<file path="config.mk">
export PLATFORM = asap7
export DESIGN_NAME = uart_rx_tx_bridge
export DESIGN_NICKNAME = d
export VERILOG_FILES = /design/src/rtl/uart_bridge_pkg.sv /design/src/rtl/uart_byte_fifo.sv /design/src/rtl/uart_rx_tx_bridge.sv
export SDC_FILE = /design/constraint.sdc
export NUM_CORES = 1
export LEC_CHECK = 0
export ABC_AREA = 1
export BUFFER_PORTS_ARGS = -buffer_cell BUFx4_ASAP7_75t_R
export CAP_MARGIN = 20
export CORE_MARGIN = 1.2
export CORE_UTILIZATION = 49
export CORNER = TC
export CTS_BUF_LIST = BUFx4_ASAP7_75t_R BUFx8_ASAP7_75t_R BUFx16f_ASAP7_75t_R
export CTS_CLUSTER_SIZE = 28
export DETAILED_ROUTE_END_ITERATION = 12
export GPL_ROUTABILITY_DRIVEN = 0
export MAX_ROUTING_LAYER = M5
export PLACE_DENSITY = 0.66
export SYNTH_ARGS = -nofsm -noshare
export SYNTH_HDL_FRONTEND = slang
export SYNTH_SLANG_ARGS = --single-unit
</file>
<file path="constraint.sdc">
# times in ps, capacitances in fF
create_clock -name clk -period 700 [get_ports clk]
set_clock_uncertainty 20 [all_clocks]
set_input_delay 140 -clock clk [delete_from_list [all_inputs] [get_ports clk]]
set_output_delay 140 -clock clk [all_outputs]
set_load 3 [all_outputs]
</file>
<file path="src/rtl/uart_bridge_pkg.sv">
// Shared definitions for the UART RX -> TX byte bridge.
//   MODE_*  : encodings of the i_mode transform selector
//   state_t : bridge FSM states
//   xform() : byte transform applied when a byte leaves the FIFO
package uart_bridge_pkg;

    localparam logic [1:0] MODE_PASS = 2'd0;
    localparam logic [1:0] MODE_ADD  = 2'd1;
    localparam logic [1:0] MODE_XOR  = 2'd2;
    localparam logic [1:0] MODE_INV  = 2'd3;

    typedef enum logic {
        S_IDLE,
        S_WAIT
    } state_t;

    // Works on a 32-bit container so any DATA_W up to 32 can share it; the
    // caller truncates the result, which also makes MODE_ADD wrap modulo
    // 2^DATA_W.
    function automatic logic [31:0] xform(input logic [31:0] data,
                                          input logic [1:0]  mode,
                                          input logic [31:0] offset,
                                          input logic [31:0] key);
        case (mode)
            MODE_ADD: return data + offset;
            MODE_XOR: return data ^ key;
            MODE_INV: return ~data;
            default:  return data;
        endcase
    endfunction

endpackage

</file>
<file path="src/rtl/uart_byte_fifo.sv">
// Synchronous byte FIFO with extra-MSB pointers.
//   clk, reset : clock, asynchronous active-low reset
//   push, din  : write din when push and not full
//   pop        : advance read pointer when pop and not empty
//   dout       : head entry (combinational read)
//   empty/full : pointer-compare status
//   level      : occupancy 0..DEPTH
module uart_byte_fifo #(
    parameter int DATA_W = 8,
    parameter int DEPTH  = 16,
    parameter int ADDR_W = $clog2(DEPTH)
) (
    input  logic              clk,
    input  logic              reset,
    input  logic              push,
    input  logic              pop,
    input  logic [DATA_W-1:0] din,
    output logic [DATA_W-1:0] dout,
    output logic              empty,
    output logic              full,
    output logic [ADDR_W:0]   level
);

    localparam logic [ADDR_W:0] PTR_ONE = 1;

    logic [DATA_W-1:0] mem [DEPTH];
    logic [ADDR_W:0]   wptr;
    logic [ADDR_W:0]   rptr;
    logic              do_push;
    logic              do_pop;

    // Pointers run modulo 2*DEPTH; the extra MSB separates full from empty.
    assign empty   = (wptr == rptr);
    assign full    = (wptr[ADDR_W] != rptr[ADDR_W]) &&
                     (wptr[ADDR_W-1:0] == rptr[ADDR_W-1:0]);
    assign level   = wptr - rptr;
    assign dout    = mem[rptr[ADDR_W-1:0]];
    assign do_push = push && !full;
    assign do_pop  = pop && !empty;

    always_ff @(posedge clk or negedge reset) begin
        if (!reset) begin
            wptr <= '0;
            rptr <= '0;
        end else begin
            if (do_push) wptr <= wptr + PTR_ONE;
            if (do_pop)  rptr <= rptr + PTR_ONE;
        end
    end

    always_ff @(posedge clk) begin
        if (do_push) mem[wptr[ADDR_W-1:0]] <= din;
    end

endmodule

</file>
<file path="src/rtl/uart_rx_tx_bridge.sv">
// Buffered byte processor between UART RX and UART TX.
// Received bytes are queued, transformed on the way out (pass/add/xor/invert)
// and handed to TX one at a time with a start/done handshake.
//   clk, reset    : clock, asynchronous active-low reset
//   i_rx_byte/dv  : incoming byte and its 1-cycle strobe
//   i_tx_active   : TX serializer busy, blocks a new start
//   i_tx_done     : 1-cycle strobe, TX finished current byte
//   i_mode        : transform select, sampled when a byte is popped
//   i_clr_ovf     : clears o_overflow (a same-cycle drop wins)
//   o_tx_byte/dv  : byte to TX and its 1-cycle start strobe
//   o_busy        : waiting for i_tx_done
//   o_fifo_level  : FIFO occupancy
//   o_overflow    : sticky, a byte was dropped on a full FIFO
// Optional macro UART_BRIDGE_STATS_EN adds saturating 16-bit counters
// o_rx_cnt (accepted), o_tx_cnt (start strobes), o_drop_cnt (dropped).
//
// state  | meaning
// S_IDLE | no byte in flight; start the next one when FIFO has data and TX idle
// S_WAIT | byte handed to TX; waiting for i_tx_done
module uart_rx_tx_bridge
    import uart_bridge_pkg::*;
#(
    parameter int                DATA_W  = 8,
    parameter int                DEPTH   = 16,
    parameter logic [DATA_W-1:0] OFFSET  = 8'd10,
    parameter logic [DATA_W-1:0] XOR_KEY = 8'hA5,
    parameter int                ADDR_W  = $clog2(DEPTH)
) (
    input  logic              clk,
    input  logic              reset,
    input  logic [DATA_W-1:0] i_rx_byte,
    input  logic              i_rx_dv,
    input  logic              i_tx_active,
    input  logic              i_tx_done,
    input  logic [1:0]        i_mode,
    input  logic              i_clr_ovf,
    output logic [DATA_W-1:0] o_tx_byte,
    output logic              o_tx_dv,
    output logic              o_busy,
    output logic [ADDR_W:0]   o_fifo_level,
    output logic              o_overflow
`ifdef UART_BRIDGE_STATS_EN
    ,
    output logic [15:0]       o_rx_cnt,
    output logic [15:0]       o_tx_cnt,
    output logic [15:0]       o_drop_cnt
`endif
);

    state_t            state;
    state_t            state_nxt;
    logic              pop;
    logic              push;
    logic              drop;
    logic              fifo_empty;
    logic              fifo_full;
    logic [DATA_W-1:0] fifo_dout;
    logic [DATA_W-1:0] tx_byte_nxt;

    // Full is the registered status, so a pop in the same cycle does not
    // make room for the incoming byte.
    assign push = i_rx_dv && !fifo_full;
    assign drop = i_rx_dv && fifo_full;

    uart_byte_fifo #(
        .DATA_W (DATA_W),
        .DEPTH  (DEPTH),
        .ADDR_W (ADDR_W)
    ) u_fifo (
        .clk   (clk),
        .reset (reset),
        .push  (push),
        .pop   (pop),
        .din   (i_rx_byte),
        .dout  (fifo_dout),
        .empty (fifo_empty),
        .full  (fifo_full),
        .level (o_fifo_level)
    );

    assign tx_byte_nxt = DATA_W'(xform(32'(fifo_dout), i_mode,
                                       32'(OFFSET), 32'(XOR_KEY)));

    always_ff @(posedge clk or negedge reset) begin
        if (!reset) state <= S_IDLE;
        else        state <= state_nxt;
    end

    always_comb begin
        state_nxt = state;
        pop       = 1'b0;
        case (state)
            S_IDLE: begin
                if (!fifo_empty && !i_tx_active) begin
                    pop       = 1'b1;
                    state_nxt = S_WAIT;
                end
            end
            S_WAIT: begin
                if (i_tx_done) state_nxt = S_IDLE;
            end
            default: state_nxt = S_IDLE;
        endcase
    end

    assign o_busy = (state == S_WAIT);

    // o_tx_byte is only loaded on a pop, so it stays valid through the
    // whole TX transfer and after i_tx_done.
    always_ff @(posedge clk or negedge reset) begin
        if (!reset) begin
            o_tx_dv    <= 1'b0;
            o_tx_byte  <= '0;
            o_overflow <= 1'b0;
        end else begin
            o_tx_dv <= pop;
            if (pop) o_tx_byte <= tx_byte_nxt;
            if (drop)           o_overflow <= 1'b1;
            else if (i_clr_ovf) o_overflow <= 1'b0;
        end
    end

`ifdef UART_BRIDGE_STATS_EN
    always_ff @(posedge clk or negedge reset) begin
        if (!reset) begin
            o_rx_cnt   <= '0;
            o_tx_cnt   <= '0;
            o_drop_cnt <= '0;
        end else begin
            if (push && o_rx_cnt   != 16'hFFFF) o_rx_cnt   <= o_rx_cnt   + 16'd1;
            if (pop  && o_tx_cnt   != 16'hFFFF) o_tx_cnt   <= o_tx_cnt   + 16'd1;
            if (drop && o_drop_cnt != 16'hFFFF) o_drop_cnt <= o_drop_cnt + 16'd1;
        end
    end
`endif

endmodule

</file>
Word level (Yosys, flattened, before mapping)
Memories as Yosys holds them, arrays and structs flattened.
Index checks and enable logic that the tools add are counted.
Widths: inputs -> output; s select.
{"block": "word_totals", "out_inout_bits": 16, "wordCells": 39, "ff_bits": 21, "in_bits": 16, "memories": 1, "mem_bits_rw": 128}
{"name": "u_fifo.mem", "depth": 16, "word_bits": 8, "rd": 1, "rd_ports_with_merged_regs": 0, "write_ports": 1, "line": "uart_byte_fifo.sv:26", "source": "logic [DATA_W-1:0] mem [DEPTH];"}
{"block": "classes", "n_mux": 9, "eq_ne": 6, "bitwise": 3, "n_addsub": 4, "n_reduce_logical": 10}
{"operator": "$pmux 8 s3", "count": 1}
{"operator": "$add 5x1->5 const B", "count": 2}
{"operator": "$add 8x4->8 const B", "count": 1}
{"operator": "$not 8->8", "count": 1}
{"operator": "$mux 1", "count": 7}
{"operator": "$logic_and 1x1->1", "count": 6}
{"operator": "$eq 5x5->1", "count": 1}
{"operator": "$sub 5x5->5", "count": 1}
{"operator": "$eq 2x2->1 const B", "count": 2}
{"operator": "$eq 4x4->1", "count": 1}
{"operator": "$not 4->4", "count": 1}
{"operator": "$logic_not 1->1", "count": 3}
{"operator": "$eq 2x1->1 const B", "count": 1}
{"operator": "$pmux 1 s2", "count": 1}
{"operator": "$reduce_bool 2->1", "count": 1}
{"operator": "$ne 1x1->1", "count": 1}
{"operator": "$not 1->1", "count": 1}

Longest topological paths before layout
Gate-level depths: netlist of the first run.
{"block": "depth", "depth_word": 7, "depth_mapped": 14, "depth_no_buf": 12}

Modules after synthesis
A second synthesis of the first run with hierarchy kept.
{"block": "hier_totals", "cells_unflattened": 1106, "area_unflattened_um2": 141.586}
{"module": "uart_byte_fifo", "seq_area_each_um2": 41.116, "cells_per_inst": 1036, "area_each_um2": 131.964, "instances": 1}
{"module": "uart_rx_tx_bridge", "seq_area_each_um2": 4.170, "cells_per_inst": 70, "area_each_um2": 9.623, "instances": 1}

Worst setup path after synthesis of the first run
No wires, ideal clock.
{"block": "synth_timing", "path_kind": "register -> output", "start": "register u_fifo.rptr[0]", "end": "output o_fifo_level[3]", "slack_ps": 257.6, "path_stages_with_launch": 8, "arrival_ps": 282.4, "cell_sequence": "DFFASRHQNx1 BUFx2 BUFx2 BUFx2 NOR2x1 FAx1 FAx1 XOR2x2"}
{"block": "synth_between", "elab_chain_cells": 1}
{"element": "start, declared", "line": "uart_byte_fifo.sv:28", "source": "logic [ADDR_W:0] rptr;"}
{"element": "start signal, assigned", "line": "uart_byte_fifo.sv:47", "source": "if (do_pop) rptr <= rptr + PTR_ONE;"}
{"element": "$sub 5x5->5", "line": "uart_byte_fifo.sv:36", "source": "assign level = wptr - rptr;"}
{"element": "end, declared", "line": "uart_rx_tx_bridge.sv:40", "source": "output logic [ADDR_W:0] o_fifo_level,"}
No other way between the ends.

Worst setup path in the final report of the first run
{"block": "layout_timing", "start": "register u_fifo.rptr[3]", "end": "output o_fifo_level[4]"}
The elaborated chain is that of the path after synthesis.

==> flow_summary.json, run 1 <==
{
  "postCtsSetupRepairBufs": 0,
  "tritoncts_num_sinks": 149,
  "drtPass1Iterations": 4,
  "gr-usage-all-layers_pct": 13.3,
  "dominantRegCellSynth": "DFFHQNx1",
  "route.final.wire_length_um": 2710,
  "timing_worst_setup_path_type": "register to output port",
  "timing.final.crit_share_pct": 81.2,
  "rsz_0062_raised_after_global_routing": "no",
  "period_minus_ws_final_ps": 568,
  "max-vdd-ir-drop_uv": 6310,
  "first_pass_grt_wire_length_um": 4140,
  "drive_gt1_share_pct": 15.4,
  "setup.worst_path.start_class": "register",
  "reg2reg_slack_ps": 147,
  "worst_setup_path_startpoint": "u_fifo.rptr[3]",
  "outcome": "finished, final reports clean",
  "detailedPlacementHpwl_um": 1790,
  "synth.area.top_cells": "DFFHQNx1, AO21x1, NOR2x1",
  "route.m4.wl_um": 187,
  "num-nets-final": 988,
  "wl_m2_um": 1080,
  "hold_viol_final": 0,
  "area_growth_syn_to_layout_pct": 8.42,
  "floorplan.rows": 57,
  "slew_headroom_pct": 31.5,
  "cts_repair_resize_count": 0,
  "cts_root_buf": "BUFx4",
  "pin_count": 32,
  "routedWlPerCell_um": 2.47,
  "grt_pass1_vias": 7377,
  "yosysMostFrequentCell": "AO21x1",
  "compound_cell_area_share_of_the_yosys_netlist_pct": 26.0,
  "n_fill_cell": 1279,
  "floorplan.initialDensity_pct": 50.0,
  "port_buffers": 31,
  "remaining_drc_errors": 0,
  "clock_latency_ps": 112,
  "cts-buffers-inserted": 17,
  "ys_async_sr_fraction_pct": 14.1,
  "detail_route.iter0.violations": 130,
  "postSynthCellCount": 965,
  "finalSetupViolCount": 0,
  "cts.htree.levels": 4,
  "crit-reg2reg-launch": "u_fifo.rptr[3]",
  "netlist_area_um2": 120,
  "antenna-diode-count": 0,
  "maxClockFrequency_ghz": 1.76,
  "die_footprint_um2": 326,
  "cts_tree": "built",
  "synthAdderAreaFrac_pct": 0.340,
  "synth_area_per_cell_um2": 0.124,
  "max-cap-violations": 0,
  "worst-slew-pin-transition_ps": 219,
  "synthDistinctLibCells": 36,
  "dieWidth_um": 18.0,
  "main_combinational_cell_family_by_area_after_synthesis": "compound AO/OA/AOI/OAI gates",
  "dieHeight_um": 18.0,
  "synth_largest_area_cell": "DFFHQNx1",
  "vias_per_cell": 7.44,
  "tns_ps": 0,
  "post_synth_most_frequent_cells": "AO21x1, NOR2x1, DFFHQNx1, INVx1, NAND2x1",
  "worst_ep_required_time_ps": 540,
  "ys_seq_elements": 149,
  "final_max_slew_viol_count": 0,
  "drt.antenna.violating_nets": 0,
  "detailroute.via_count": 8151,
  "arrival_ps": 408,
  "clockBufferDepth": 2,
  "worstSetupEndpointType": "output port",
  "cts_hold_repair.buffers": 0,
  "synth-simple-area-share_pct": 24.6,
  "worstHoldPathType": "input port to async pin",
  "synth_xor_area_share_pct": 2.67,
  "critical_path.max_fanout": 14,
  "m3WireLength_um": 1400,
  "ys_seq_area_share_pct": 37.7,
  "maximum_number_of_pins_on_one_net_before_global_route_repair": 55,
  "whs_ps": 20.0,
  "core_um2": 240,
  "grt_overflow": 0,
  "design_power_total_mw": 1.86,
  "leakage_nw": 97.0,
  "power.density_nw_per_um2": 14300,
  "synth_top_cell_area_share_pct": 31.1,
  "clk_pin_slew_worst_paths_ps": 14,
  "worstRegToRegCells": 9,
  "yosysWarnings": 1
}
[cell usage in the layout (no fill, tap or decap)]
cell type / synthesis / layout
NOR2x1: 146 / 146
AOI211x1: 6 / 6
INVx6: 0 / 1
BUFx16f: 0 / 21
AO22x1: 2 / 2
TIEHIx1: 1 / 21
BUFx3: 17 / 9
INVx4: 1 / 1
AOI221x1: 2 / 2
AO21x1: 155 / 155
INVx3: 1 / 3
NAND2x2: 15 / 15
INVx5: 0 / 2
OA211x2: 4 / 4
DFFHQNx1: 128 / 128
AOI22x1: 1 / 1
XOR2x2: 18 / 18
AND3x1: 8 / 8
NOR3x1: 1 / 1
OAI22x1: 1 / 1
INVx1: 96 / 95
AO221x1: 2 / 2
NOR2x2: 3 / 3
FAx1: 2 / 2
OA22x2: 2 / 2
AOI21x1: 52 / 52
BUFx4: 1 / 34
INVx2: 2 / 4
OR4x1: 48 / 48
OAI21x1: 55 / 55
OA21x2: 21 / 21
AND2x2: 10 / 10
DFFASRHQNx1: 21 / 21
NAND2x1: 81 / 81
NAND3x1: 1 / 1
XNOR2x2: 2 / 2
OR3x1: 3 / 3
BUFx8: 0 / 1
[sequential cells by signal (all words and copies together), names as in the netlist]
signal / cells
o_tx_byte: 8
u_fifo.wptr: 5
o_tx_dv: 1
u_fifo.rptr: 5
u_fifo.mem: 128
o_overflow: 1
o_busy: 1
[critical path, stage by stage (launching register included)]
cell and delay (ps):
DFFASRHQNx1 122, XOR2x2 58, OR3x1 31, INVx1 10, AO221x1 25, XOR2x2 28
BUFx4 28
[path summary, 6_finish.rpt]
path,end
min in group clk,o_busy
min reg2reg,o_busy
max in group asynchronous,u_fifo.rptr[1]
max,o_fifo_level[4]
min,o_tx_byte[4]
max reg2reg,u_fifo.mem[2][4]
[power by group]
group	total, mW	internal, mW	switching (mW)
logic	0.931	0.392	0.538
registers	0.589	0.487	0.103
clock network	0.342	0.224	0.118
[per-layer routing]
layer | up-vias | share of wire, % | global-route usage (%)
M2 | 4573 | 40 | 23.7
M5 | 0 | 1.5 | 1.78
M4 | 42 | 6.9 | 2.26
M1 | 3151 | - | -
M3 | 385 | 52 | 21.8
M6 | 0 | 0 | -
M7 | - | 0 | -
[metrics by stage]
step                      area [um^2]  utilization (%)  worst slack (ps)  instances
after floorplan                   121                -               258        985
after global placement            122             50.9               158       1065
after detailed placement          122             50.9               153       1065
after CTS                         130             54.2               129       1096
after global routing              130             54.2               118       1096
final                             130             54.2               132       1096
[layout make-up]
| cell class | instances | area, um^2 | share of cell area [%] |
|---|---|---|---|
| multi-input cells | 641 | 64.4 | 49.5 |
| flip-flops and latches | 149 | 45.3 | 34.8 |
| clock buffers | 25 | 7.22 | 5.55 |
| inverters | 100 | 4.49 | 3.45 |
| repair buffers | 40 | 3.95 | 3.04 |
| well taps | 114 | 3.32 | 2.55 |
| tie cells | 21 | 0.919 | 0.706 |
| clock inverters | 6 | 0.525 | 0.403 |
[cell families after synthesis]
family	count (synthesis)
xor+xnor	20
compound gates	303
simple gates	316
flops	149
other cells	1
fa+ha+maj	2
buf+inv	174
(Power assumes the default switching activity.)
==> inputs of run 2 (changes only) <==
Settings changed: ABC_AREA 1 to 0, PLACE_DENSITY 0.66 to 0.68.
Clock period 700 ps to 462 ps, I/O delays scaled along.
==> run 2 against run 1 <==
Synthesized area shrank 4.5%. The run now ends with setup timing unresolved. Critical endpoint is now o_tx_byte[7]. Sequential power grew 43%. Non-clock buffer count grew 23.
==> flow_summary.json, run 2 <==
{
  "clockBufferDepth": 2,
  "n_fill_cell": 1150,
  "cts.htree.levels": 4,
  "gr-usage-all-layers_pct": 11.5,
  "grt_overflow": 0,
  "vias_per_cell": 7.51,
  "period_minus_ws_final_ps": 462,
  "synth_largest_area_cell": "DFFHQNx1",
  "tns_ps": -0.0225,
  "clock_latency_ps": 108,
  "remaining_drc_errors": 0,
  "cts-buffers-inserted": 17,
  "timing.final.crit_share_pct": 100,
  "postLayoutSetupSlackWorst_ps": -0.0225,
  "detailedPlacementHpwl_um": 1560,
  "ys_seq_area_share_pct": 39.5,
  "setup.worst_path.start_class": "register",
  "place.detailed.instances": 964,
  "arrival_ps": 545,
  "final_max_slew_viol_count": 0,
  "worstSetupEndpointType": "register",
  "leakage_nw": 104,
  "die_footprint_um2": 313,
  "dieHeight_um": 17.7,
  "maxClockFrequency_ghz": 2.16,
  "postSynthCellCount": 848,
  "port_buffers": 31,
  "final_core_util_pct": 55.2,
  "synth.area.top_cells": "DFFHQNx1, NAND2x1, OA21x2",
  "ys_seq_elements": 149,
  "worst-slew-pin-transition_ps": 149,
  "worst_ep_required_time_ps": 545,
  "m3WireLength_um": 1140,
  "route.m4.wl_um": 181,
  "worstHoldPathType": "input port to register",
  "design_power_total_mw": 2.65,
  "max-vdd-ir-drop_uv": 11200,
  "rsz_0062_raised_after_global_routing": "yes",
  "hold_viol_final": 0,
  "most-common-layout-cells": "NAND2x1, DFFHQNx1, OA21x2, INVx1, AO21x1",
  "drt.antenna.violating_nets": 0,
  "tritoncts_num_sinks": 149,
  "yosysWarnings": 1,
  "grt_pass1_vias": 6640,
  "pin_count": 32,
  "area_growth_syn_to_layout_pct": 10.9,
  "wl_m2_um": 960,
  "cts_tree": "built",
  "maximum_number_of_pins_on_one_net_before_global_route_repair": 57,
  "detail_route.iter0.violations": 179,
  "drtPass1Iterations": 6,
  "floorplan.rows": 56,
  "dominantRegCellSynth": "DFFHQNx1",
  "power.density_nw_per_um2": 20800,
  "num-nets-final": 903,
  "dieWidth_um": 17.7,
  "max-cap-violations": 0,
  "final_common_cell": "NAND2x1",
  "synth_area_per_cell_um2": 0.135,
  "antenna-diode-count": 0,
  "worstHoldPathCells": 3,
  "worstRegToRegCells": 9,
  "critical_path.max_fanout": 56,
  "dp_worst_setup_slack_ps": 39.8,
  "timing_worst_setup_path_type": "register to register",
  "floorplan.initialDensity_pct": 49.8,
  "finalSetupViolCount": 1,
  "ys_async_sr_fraction_pct": 14.1,
  "route.final.wire_length_um": 2300,
  "slew_headroom_pct": 53.5,
  "violations": "setup timing",
  "netlist_area_um2": 115,
  "topRoutingLayerUsed": "M5",
  "yosysMostFrequentCell": "NAND2x1",
  "outcome": "finished, violations left",
  "detailroute.via_count": 7589,
  "synthDistinctLibCells": 45,
  "synth_top_cell_area_share_pct": 32.6,
  "largest_register_ff_count": 128,
  "core_um2": 230,
  "reg2reg_slack_ps": -0.02,
  "post_layout_nonfiller_instances": 1010,
  "post_synth_most_frequent_cells": "NAND2x1, DFFHQNx1, OA21x2, INVx1, AO21x1",
  "first_pass_grt_wire_length_um": 3580,
  "routedWlPerCell_um": 2.28,
  "cts_root_buf": "BUFx4",
  "clk_pin_slew_worst_paths_ps": 16,
  "drive_gt1_share_pct": 37.8
}
==> run 2: cell types whose count changed after synthesis, moves of 35 or more <==
cell	delta
NAND2x1	+57
OAI21x1	-50
OR4x1	-45
AO21x1	-100
NOR2x1	-129
AOI21x1	-39
OA211x2	+35
OA21x2	+71
==> run 2: worst max-delay path, stage by stage, from the launching register on <==
cell and delay [ps]:
DFFASRHQNx1 72, BUFx3 31, BUFx10 28, AND2x2 50, AO211x2 25, AO33x2 40, OR4x1 46, AO31x2 24
OR5x1 45, OA211x2 38
==> run 2: power breakdown <==
group          switching, mW  internal [mW]
Combinational          0.622          0.669
Clock                  0.176          0.335
Sequential             0.129          0.714
Total                  0.927           1.72
==> run 2: final cells by class <==
class	count	area, um^2	share of cell area (%)
Multi-Input combinational cell	567	60.8	47.8
Sequential cell	149	45.3	35.6
Clock buffer	24	7.12	5.60
Timing Repair Buffer	63	6.15	4.84
Tap cell	112	3.27	2.57
Inverter	66	2.99	2.35
Tie cell	21	0.919	0.723
Clock inverter	8	0.583	0.459
==> run 2: cell families after synthesis <==
family | share of synthesized area (%)
buffers and inverters | 7.42
xor gates and xnor gates | 2.52
other | 0.0382
adders and majority gates | 0.585
and+or+nand+nor | 23.0
AOI/OAI and AO/OA | 26.9
DFF | 39.5
==> run 2: path summary, 6_finish.rpt <==
kind / endpoint / start
setup / recovery: o_tx_byte[7] / u_fifo.rptr[0]
hold / removal: u_fifo.mem[9][2] / i_rx_byte[2]
setup reg to reg: o_tx_byte[7] / u_fifo.rptr[0]
hold reg to reg: o_tx_byte[1] / o_tx_byte[1]
max in group asynchronous: u_fifo.wptr[2] / reset
min in group asynchronous: o_tx_byte[2] / reset
==> run 2: metrics by stage <==
step	cell area [um^2]	hold WS (ps)
after CTS	127	9.52
final	127	9.74
after detailed placement	118	37.7
after floorplan	115	34.7
after global routing	127	8.82
after global placement	118	36.8
==> run 2: what timing repair did <==
action | 4_1_cts | 5_1_grt
endpoints found under the setup margin | 4 | 3
pin swaps | 4 | 4
hold buffers | 8 | 0
gates resized for setup | 10 | 3
endpoints found under the hold margin | 24 | 0
setup buffers | 5 | 1
==> run 2: metal layers <==
layer | up-vias | track usage [%]
M2 | 4222 | 21.7
M4 | 29 | 1.89
M6 | 0 | -
M5 | 0 | 1.44
M7 | - | -
M1 | 2959 | -
M3 | 379 | 17.8
==> inputs of run 3 (changes only) <==
Settings changed: PLACE_DENSITY 0.68 to 0.71.
==> run 3 against run 2 <==
The run still ends with setup timing unresolved. Via count is 0.83% higher. Combinational power hardly changed. Final cell count barely moved. Critical path depth decreased by 2. Sequential cell count stayed put. Utilization shrank 0.13 points. Clock power is 6.3% lower. Non-clock buffer count fell by 1. Wire length rose by 2.3%. First-iteration DRC count fell by 12%. Power down 0.66%. Critical endpoint is now o_fifo_level[4]. Highest routed layer unchanged.
==> flow_summary.json, run 3 (synthesis results as in run 2) <==
{
  "routedWlPerCell_um": 2.33,
  "timing_worst_setup_path_type": "register to output port",
  "route.final.wire_length_um": 2350,
  "dieHeight_um": 17.7,
  "remaining_drc_errors": 0,
  "whs_ps": 10.4,
  "dieWidth_um": 17.7,
  "drive_gt1_share_pct": 37.7,
  "area_growth_syn_to_layout_pct": 10.7,
  "cts_tree": "built",
  "leakage_nw": 103,
  "worst-slew-pin-transition_ps": 156,
  "timing.final.crit_share_pct": 100,
  "maxClockFrequency_ghz": 2.16,
  "grtUsagem2_pct": 21.4,
  "final_common_cell": "NAND2x1",
  "drtPass1Iterations": 4,
  "antenna-diode-count": 0,
  "holdCritStartpoint": "i_rx_byte[1]",
  "drt.antenna.violating_nets": 0,
  "finalSetupViolCount": 1,
  "postLayoutSetupSlackWorst_ps": -1.61,
  "cts-buffers-inserted": 17,
  "power.share.sequential_pct": 32.1,
  "wl_m2_um": 974,
  "pwr-share-clk_pct": 18.2,
  "floorplan.rows": 56,
  "cts.htree.levels": 4,
  "worst_setup_path_startpoint": "u_fifo.rptr[0]",
  "violations": "setup timing",
  "period_minus_ws_final_ps": 464,
  "detail_route.iter0.violations": 158,
  "crit-reg2reg-launch": "u_fifo.rptr[0]",
  "detailedPlacementHpwl_um": 1570,
  "grt_most_used_layer": "M2",
  "num-nets-final": 902,
  "grtUsagem4_pct": 2.11,
  "gr-usage-all-layers_pct": 11.9,
  "m3WireLength_um": 1170,
  "n_fill_cell": 1125,
  "grt_overflow": 0,
  "worstSetupEndpointType": "output port",
  "maximum_number_of_pins_on_one_net_before_global_route_repair": 67,
  "pin_count": 32,
  "internal_power_mw": 1.70,
  "outcome": "finished, violations left",
  "cts_root_buf": "BUFx4",
  "worstHoldPathCells": 3,
  "vias_per_cell": 7.58,
  "slew_headroom_pct": 51.3,
  "most-common-layout-cells": "NAND2x1, DFFHQNx1, OA21x2, INVx1, AO21x1",
  "max-cap-violations": 0,
  "first_pass_grt_wire_length_um": 3690,
  "p_sw_share_pct": 35.3,
  "clockBufferDepth": 2,
  "worstHoldPathType": "input port to register",
  "netSwitchingPower_mw": 0.927,
  "grt_pass1_vias": 6873,
  "critical_path.max_fanout": 2,
  "worst_ep_required_time_ps": 350,
  "global_route.usage.m3_pct": 18.7,
  "port_buffers": 31,
  "largest_register_ff_count": 128,
  "power.share.combinational_pct": 49.6,
  "clk_pin_slew_worst_paths_ps": 15,
  "final_max_slew_viol_count": 0,
  "core_um2": 230,
  "setup.worst_path.start_class": "register",
  "post_layout_nonfiller_instances": 1009,
  "route.m4.wl_um": 180,
  "max-vdd-ir-drop_uv": 9510,
  "detailroute.via_count": 7652,
  "floorplan.initialDensity_pct": 49.8,
  "tritoncts_num_sinks": 149,
  "power.density_nw_per_um2": 20700,
  "worstRegToRegCells": 10,
  "rsz_0062_raised_after_global_routing": "yes",
  "hold_viol_final": 0,
  "place.detailed.instances": 963,
  "die_footprint_um2": 313,
  "clock_latency_ps": 108,
  "arrival_ps": 351
}
## run 3: path summary, 6_finish.rpt
check | endpoint | slack [ps]
max in group asynchronous | u_fifo.wptr[3] | 372
worst min register to register | o_tx_byte[1] | 36
worst max-delay path | o_fifo_level[4] | -2
worst min-delay path | u_fifo.mem[7][1] | 10
worst max register to register | o_tx_byte[7] | 20
min in group asynchronous | o_tx_byte[2] | 12
## run 3: power groups by stage
stage          Combinational [mW]  Sequential [mW]  Clock, mW
3_3_place_gp                 1.25            0.859          0
6_report                     1.30            0.844      0.479
5_1_grt                      1.36            0.856      0.495
3_5_place_dp                 1.26            0.858          0
2_1_floorplan                1.11            0.840          0
4_1_cts                      1.28            0.845      0.481
## run 3: cell type report
class | count | area [um^2] | area share (%)
Tap cell | 112 | 3.27 | 2.58
Inverter | 66 | 2.99 | 2.36
Timing Repair Buffer | 62 | 6.37 | 5.02
Multi-Input combinational cell | 567 | 60.8 | 47.9
Clock buffer | 25 | 6.71 | 5.29
Sequential cell | 149 | 45.3 | 35.7
Tie cell | 21 | 0.919 | 0.724
Clock inverter | 7 | 0.467 | 0.368
## run 3: critical path, cell delays in order (launching register included)
cell,delay (ps)
DFFASRHQNx1,69
INVx4,12
AND2x4,21
FAx1,30
MAJx2,33
MAJx2,24
XNOR2x2,36
BUFx6f,18
## run 3: what timing repair did
action / in CTS / in global routing
pin swaps: 2 / 5
gates resized for setup: 3 / 8
setup endpoints to repair: 3 / 7
setup buffers: 3 / 2
gates cloned: 0 / 1
hold endpoints to repair: 24 / 0
hold buffers: 8 / 0
## run 3: through the flow
step | cell area (um^2) | total power, mW | worst slack [ps] | utilization, % | TNS (ps)
after floorplan | 115 | 1.95 | 36.7 | - | 0
after global placement | 118 | 2.11 | 43.8 | 51.3 | 0
after detailed placement | 118 | 2.12 | 34.6 | 51.3 | 0
after CTS | 126 | 2.60 | -20.3 | 54.9 | -20.3
after global routing | 127 | 2.71 | -12.4 | 55.1 | -31.0
final | 127 | 2.63 | -1.61 | 55.1 | -1.61
## run 3: per-layer routing
layer / share of wire [%] / up-vias
M3: 49 / 375
M1: - / 2957
M2: 41 / 4282
M4: 7.6 / 38
M7: 0 / -
M6: 0 / 0
M5: 1.4 / 0
